<file path="src/rtl/sram_resp.sv">
// Behavioural target for the CPU's 8-bit SRAM bus: combinational reads, writes
// committed when the write pulse ends, plus preload, access counters and error flags.
module sram_resp #(
  parameter int AW = 8,
  parameter int CW = 16
) (
  input  logic          clk,
  input  logic          rst,
  input  logic          cen,
  input  logic          wen,
  input  logic          oen,
  input  logic [AW-1:0] addr,
  input  logic [7:0]    dq_in,
  output logic [7:0]    dq_out,
  output logic          dq_oe,
  input  logic          ld_en,
  input  logic [AW-1:0] ld_addr,
  input  logic [7:0]    ld_data,
  output logic [CW-1:0] rd_cnt,
  output logic [CW-1:0] wr_cnt,
  output logic          err_cont,
  output logic          err_addr
);

  typedef enum logic {IDLE = 1'b0, WRITE = 1'b1} state_t;

  state_t        state, state_nxt;
  logic [7:0]    mem [0:(1<<AW)-1];
  logic          rd_act, rd_act_q, wr_low;
  logic          capture, commit;
  logic [AW-1:0] wa;
  logic [7:0]    wd;

  assign rd_act = ~cen & ~oen & wen;
  assign wr_low = ~cen & ~wen;
  assign dq_oe  = rd_act;
  // The CPU latches at the end of the strobe cycle, so no read register here.
  assign dq_out = rd_act ? mem[addr] : 8'h00;

  always_comb begin
    state_nxt = state;
    capture   = 1'b0;
    commit    = 1'b0;
    case (state)
      IDLE:    if (wr_low) begin
                 capture   = 1'b1;
                 state_nxt = WRITE;
               end
      WRITE:   if (!wr_low) begin
                 commit    = 1'b1;
                 state_nxt = IDLE;
               end
      default: state_nxt = IDLE;
    endcase
  end

  always_ff @(posedge clk) begin
    if (rst) begin
      state    <= IDLE;
      rd_act_q <= 1'b0;
      rd_cnt   <= '0;
      wr_cnt   <= '0;
      err_cont <= 1'b0;
      err_addr <= 1'b0;
      wa       <= '0;
      wd       <= '0;
    end else begin
      state    <= state_nxt;
      rd_act_q <= rd_act;
      if (rd_act && !rd_act_q && rd_cnt != '1) rd_cnt <= rd_cnt + CW'(1);
      if (commit && wr_cnt != '1)              wr_cnt <= wr_cnt + CW'(1);
      if (wr_low && !oen)                      err_cont <= 1'b1;
      if (capture)                             wa <= addr;
      // Data follows the bus every low cycle; the address is frozen at capture.
      if (wr_low)                              wd <= dq_in;
      if (state == WRITE && wr_low && addr != wa) err_addr <= 1'b1;
    end
  end

  // Array is never reset; preload is written last so it wins a same-address commit.
  always_ff @(posedge clk) begin
    if (commit && !rst) mem[wa] <= wd;
    if (ld_en)          mem[ld_addr] <= ld_data;
  end

endmodule

</file>
<file path="config.mk">
export PLATFORM = ihp-sg13g2
export DESIGN_NAME = sram_resp
export DESIGN_NICKNAME = d
export VERILOG_FILES = /design/src/rtl/sram_resp.sv
export SDC_FILE = /design/constraint.sdc
export NUM_CORES = 2
export LEC_CHECK = 0
export ABC_CLOCK_PERIOD_IN_PS = 2600
export BUFFER_PORTS_ARGS = -buffer_cell sg13g2_buf_2
export CAP_MARGIN = 20
export CORE_MARGIN = 20
export CORE_UTILIZATION = 61
export CTS_BUF_LIST = sg13g2_buf_8
export DETAILED_ROUTE_END_ITERATION = 12
export PLACE_DENSITY = 0.8
export SYNTH_ARGS = -nofsm -noshare
export SYNTH_HDL_FRONTEND = slang
export SYNTH_SLANG_ARGS = --single-unit
</file>
<file path="constraint.sdc">
create_clock -name clk -period 2.6 [get_ports clk]
set_clock_uncertainty 0.2 [all_clocks]
set_input_delay 0.65 -clock clk [delete_from_list [all_inputs] [get_ports clk]]
set_output_delay 0.65 -clock clk [all_outputs]
set_load 0.05 [all_outputs]
</file>
* Word-level counts from Yosys, hierarchy flattened
Memory sizes are Yosys's and may differ from the RTL's.
Cells that the tools add are included.
** Storage, ports and cells
- Input bits :: 38
- Output and inout port bits :: 43
- Bits in registers :: 52
- Logic and storage cells :: 39
- Memories kept :: 1
- Bits in writable memories :: 2048
** Cells by class
- Add/sub/neg operators :: 2
- Bitwise operators :: 6
- Equality and inequality tests :: 3
- Mux-type cells :: 9
- Reductions and logical operators :: 10
** Memories
- mem :: words 256, bits a word 8, read ports 1, clocked after Yosys merged registers in 0, wr ports 2, RTL line 28 : logic [7:0] mem [0:(1<<AW)-1];
** Operator list (count)
- adder 16 x 1 -> 16 bit, second input constant :: 2
- inequality test 16 bit, second input constant :: 2
- 2-to-1 mux 1 bit :: 8
- 2-to-1 mux 8 bit :: 1
- inequality test 8 bit :: 1
- logical AND 1 bit :: 7
- AND 1 bit :: 3
- logical NOT 1 bit :: 3
- inverter 1 bit :: 3

* Logic depth before layout (Yosys ltp)
- Word-level depth :: 7
- Depth in mapped cells :: 13
- Mapped depth without buffers :: 7

* Worst setup path before layout
Ideal clock, no wire load.
- Kind :: input-to-output
- From :: in addr[2]
- To :: out dq_out[3]
- Buffers on the path :: 5
- Data arrival time :: 2.073 ns
- Stages :: 9
- Required time :: 1.750 ns
- Slack :: -0.323 ns
- Cell sequence :: buf_8 > buf_8 > buf_8 > buf_8 > buf_4 > mux4_1 > mux4_1 > a21oi_1 > a221oi_1
** On the way
- Longest elaborated chain between the ends :: 2
** Ends and longest elaborated chain
- start, declared :: RTL line 12 : input logic [AW-1:0] addr,
- memory read (256 x 8 bit)
- 2-to-1 mux 8 bit :: RTL line 38 : assign dq_out = rd_act ? mem[addr] : 8'h00;
- end, declared :: RTL line 14 : output logic [7:0] dq_out,
Every way passes these cells.

* Worst setup path after layout
- From :: in addr[3]
- To :: out dq_out[2]
The elaborated chain is that of the path after synthesis.

==> summary.md <==
| Metric | Value |
|---|---|
| Status | `finished with violations` |
| Violated checks | `fanout limit, setup timing` |
| Min-delay worst type | `reg2reg` |
| RR Endpoint | `mem[33][4]$_DFFE_PP_` |
| IO Pins | `81` |
| Synth top area share | `between 40% and 50%` |
| Total grt overflow | `0` |
| Port Buffers | `80` |
| Clock Sink Count | `between 2000 and 2500` |
| Max-fanout violation count | `2` |
| Hold path depth | `2` |
| Detail Route Antenna Nets | `0` |
| Chip width | `~650 µm` |
| Chip height | `about 650 µm` |
| Largest net degree at the start of global routing | `17` |
| First-pass GRT wire length | `854 mm` |
| Worst IR Drop VDD | `between 10 and 15 mV` |
| Routed vias/inst | `roughly 7.0` |
| Share of post-route cells with drive strength above 1 | `approximately 15%` |
| Initial antenna violation count | `10` |
| DRT Pass-1 Iters | `5` |
| H-tree depth | `6` |
| CTS tree | `done` |
| Max_slew headroom | `between 70% and 80%` |
| Clock transition at the registers of the reported paths | `roughly 0.03 ns` |
| Hold_sp | `err_cont$_SDFFE_PP0P_` |
| Most common cell in the netlist | `mux2_1` |
| Worst slack at placement | `-1.82 ns` |
| 1st-iter DRT viols | `roughly 8000` |
| Tmin final | `3.85 ns` |
| TAP cells | `0` |
| Overall power | `72.4 mW` |
| Reg2Reg Depth | `8` |
| Area Overhead vs Synth | `16.4%` |
| Root Buffer | `buf_8` |
| Mean post-synth cell area | `23.5 µm²` |
| Largest cells by area after synthesis | `dfrbpq_1 45%, mux2_1 33%, mux4_1 8.1%` |
| Primary FF master, synth | `dfrbpq_1` |
| Cell Area, Synth | `around 230000 µm²` |
| Worst Path Arrival | `about 3.0 ns` |
| Worst-Margin Slew | `around 0.7 ns` |
| Worst EP required | `1.75 ns` |
| Leakage | `8700 nW` |
| Max Slew Vio Count | `0` |
| Fin worst setup slack | `-1.25 ns` |
| Die Area | `around 430000 µm²` |
| Fin Hold WS | `slightly above 0.09 ns` |
| RSZ-0062 raised after global routing | `true` |
| Overall Global Routing Usage | `17.9%` |
| Post-route DRC | `0` |
| Routability cong. | `0.602` |
| Detailed placement HPWL | `475 mm` |
| Period utilization | `148%` |
| Final setup vio count | `8` |
| Crit Path Category | `in2out` |
| RR Startpoint | `wa[1]$_SDFFE_PP0P_` |
| Clock Path Buffers | `4` |
| Fmax | `0.260 GHz` |
| Vias in the first global route | `~92000` |
| Number of buffers created by CTS | `345` |
| WL/cell | `between 40 and 50 µm` |
| Cell taking the most area after synthesis | `dfrbpq_1` |
| Core box area | `roughly 370000 µm²` |
| CP max FO | `6` |
| Yosys warns | `1` |
| Post-Syn Instances | `9742` |
| Nets | `roughly 13000` |
| Worst Setup End Kind | `output pin` |
| MaxCap Viol Count | `0` |
| Netlist cell types | `38` |
| Vias | `~92000` |
| R2r setup slk | `approximately 0.26 ns` |
| Final Routed Wirelength | `617 mm` |
| Pwr per Cell Area | `around 270 nW/µm²` |
| Row cnt | `about 160` |
| Final Hold Viols | `0` |
| Post-synth top cells | `4191 x mux2_1, 2100 x dfrbpq_1, 576 x buf_1, 486 x mux4_1, 317 x nand2_1` |
| Flops & latches, synth | `2100` |
| Hold Path Sink | `err_cont$_SDFFE_PP0P_` |
| Startpoint types | `input port` |
| Sequential area share after synthesis | `around 45%` |
| Worst-Skew Late Latency | `about 0.54 ns` |
| Initial Utilization | `between 60% and 70%` |
==> repair_timing <==
action                                  CTS  global route
pin swaps                                49            35
hold buffers                              8             0
hold endpoints to repair                  8             0
setup buffers                            33            17
endpoints found under the setup margin    8             8
resized for setup                       136            63
==> worst max-delay path: stages <==
cell and delay, ns:
buf_4 0.13, inv_1 0.07, buf_1 0.11, buf_2 0.15
buf_1 0.14, mux4_1 0.24, a22oi_1 0.12, buf_2 0.12
a221oi_1 0.22, o21ai_1 0.11, a221oi_1 0.56, buf_4 0.27
buf_16 0.09
==> cells by family (layout without fill, tap and decap cells) <==
| group | count (synthesis) | in the layout | synth area share (%) |
|---|---|---|---|
| mux | 4677 | 4677 | 41.3 |
| other cells | 1 | 2109 | 0.00317 |
| xor+xnor | 33 | 33 | 0.209 |
| simple gates | 1153 | 1153 | 4.33 |
| flops | 2100 | 2100 | 45.0 |
| buf+inv | 1452 | 2849 | 7.67 |
| compound gates | 326 | 326 | 1.50 |
==> flip-flops by register name (all words and copies together), names as in the netlist <==
name	cells
state	1
rd_act_q	1
wr_cnt	16
err_cont	1
wa	8
err_addr	1
rd_cnt	16
wd	8
mem	2048
==> metal layers <==
metal | wire length, µm | track usage (%)
Metal5 | 5270 | 0.386
Metal3 | 266000 | 28.1
Metal4 | 56400 | 3.12
Metal2 | 289000 | 41.5
==> per-stage QoR <==
| stage | instances | util, % | setup TNS, ns | cell area, µm² |
|---|---|---|---|---|
| after floorplan | 11800 | - | -1.42 | 245000 |
| after global placement | 12800 | 68.6 | -11.01 | 256000 |
| after detailed placement | 12800 | 68.6 | -12.09 | 256000 |
| after CTS | 13200 | 71.4 | -8.88 | 266000 |
| after global routing | 13200 | 71.5 | -9.10 | 266000 |
| final | 13200 | 71.5 | -8.52 | 266000 |
==> cells in the final DEF, fill, tap and decap left out, drive strengths merged, types with 8 or more instances in the layout <==
master / n
a21oi: 71
a221oi: 49
a22oi: 102
and2: 36
and4: 8
antennanp: 9
buf: 2807
dfrbpq: 2100
dlygate4sd3: 8
inv: 34
mux2: 4191
mux4: 486
nand2: 458
nand2b: 94
nand3: 57
nand4: 27
nor2: 324
nor2b: 52
nor3: 38
nor4: 25
o21ai: 98
or2: 12
tiehi: 2100
xnor2: 13
xor2: 20
==> where the power goes <==
group	internal (mW)	switching (mW)
registers	45.8	0.635
logic	3.40	3.28
clock network	10.5	8.86
total	59.6	12.8
==> area by class of cell <==
class | instances | area (µm²)
tie cells | 2100 | 15200
clock buffers | 369 | 8700
inverters | 30 | 172
repair buffers | 2446 | 30700
diodes | 9 | 49.0
multi-input cells | 6189 | 109000
flip-flops and latches | 2100 | 103000
clock inverters | 4 | 34.5
fillers | 15000 | 106000
==> worst max path at each step <==
stage            start        end  slack, ns  cells after the start
2_1_floorplan  addr[2]  dq_out[3]      -0.27                     10
3_3_place_gp   addr[2]  dq_out[6]      -1.63                     15
3_5_place_dp   addr[2]  dq_out[2]      -1.82                     16
4_1_cts        addr[2]  dq_out[2]      -1.29                     15
5_1_grt        addr[2]  dq_out[2]      -1.35                     16
6_report       addr[3]  dq_out[2]      -1.25                     13
Note: power is estimated with default switching activity, not from simulation.
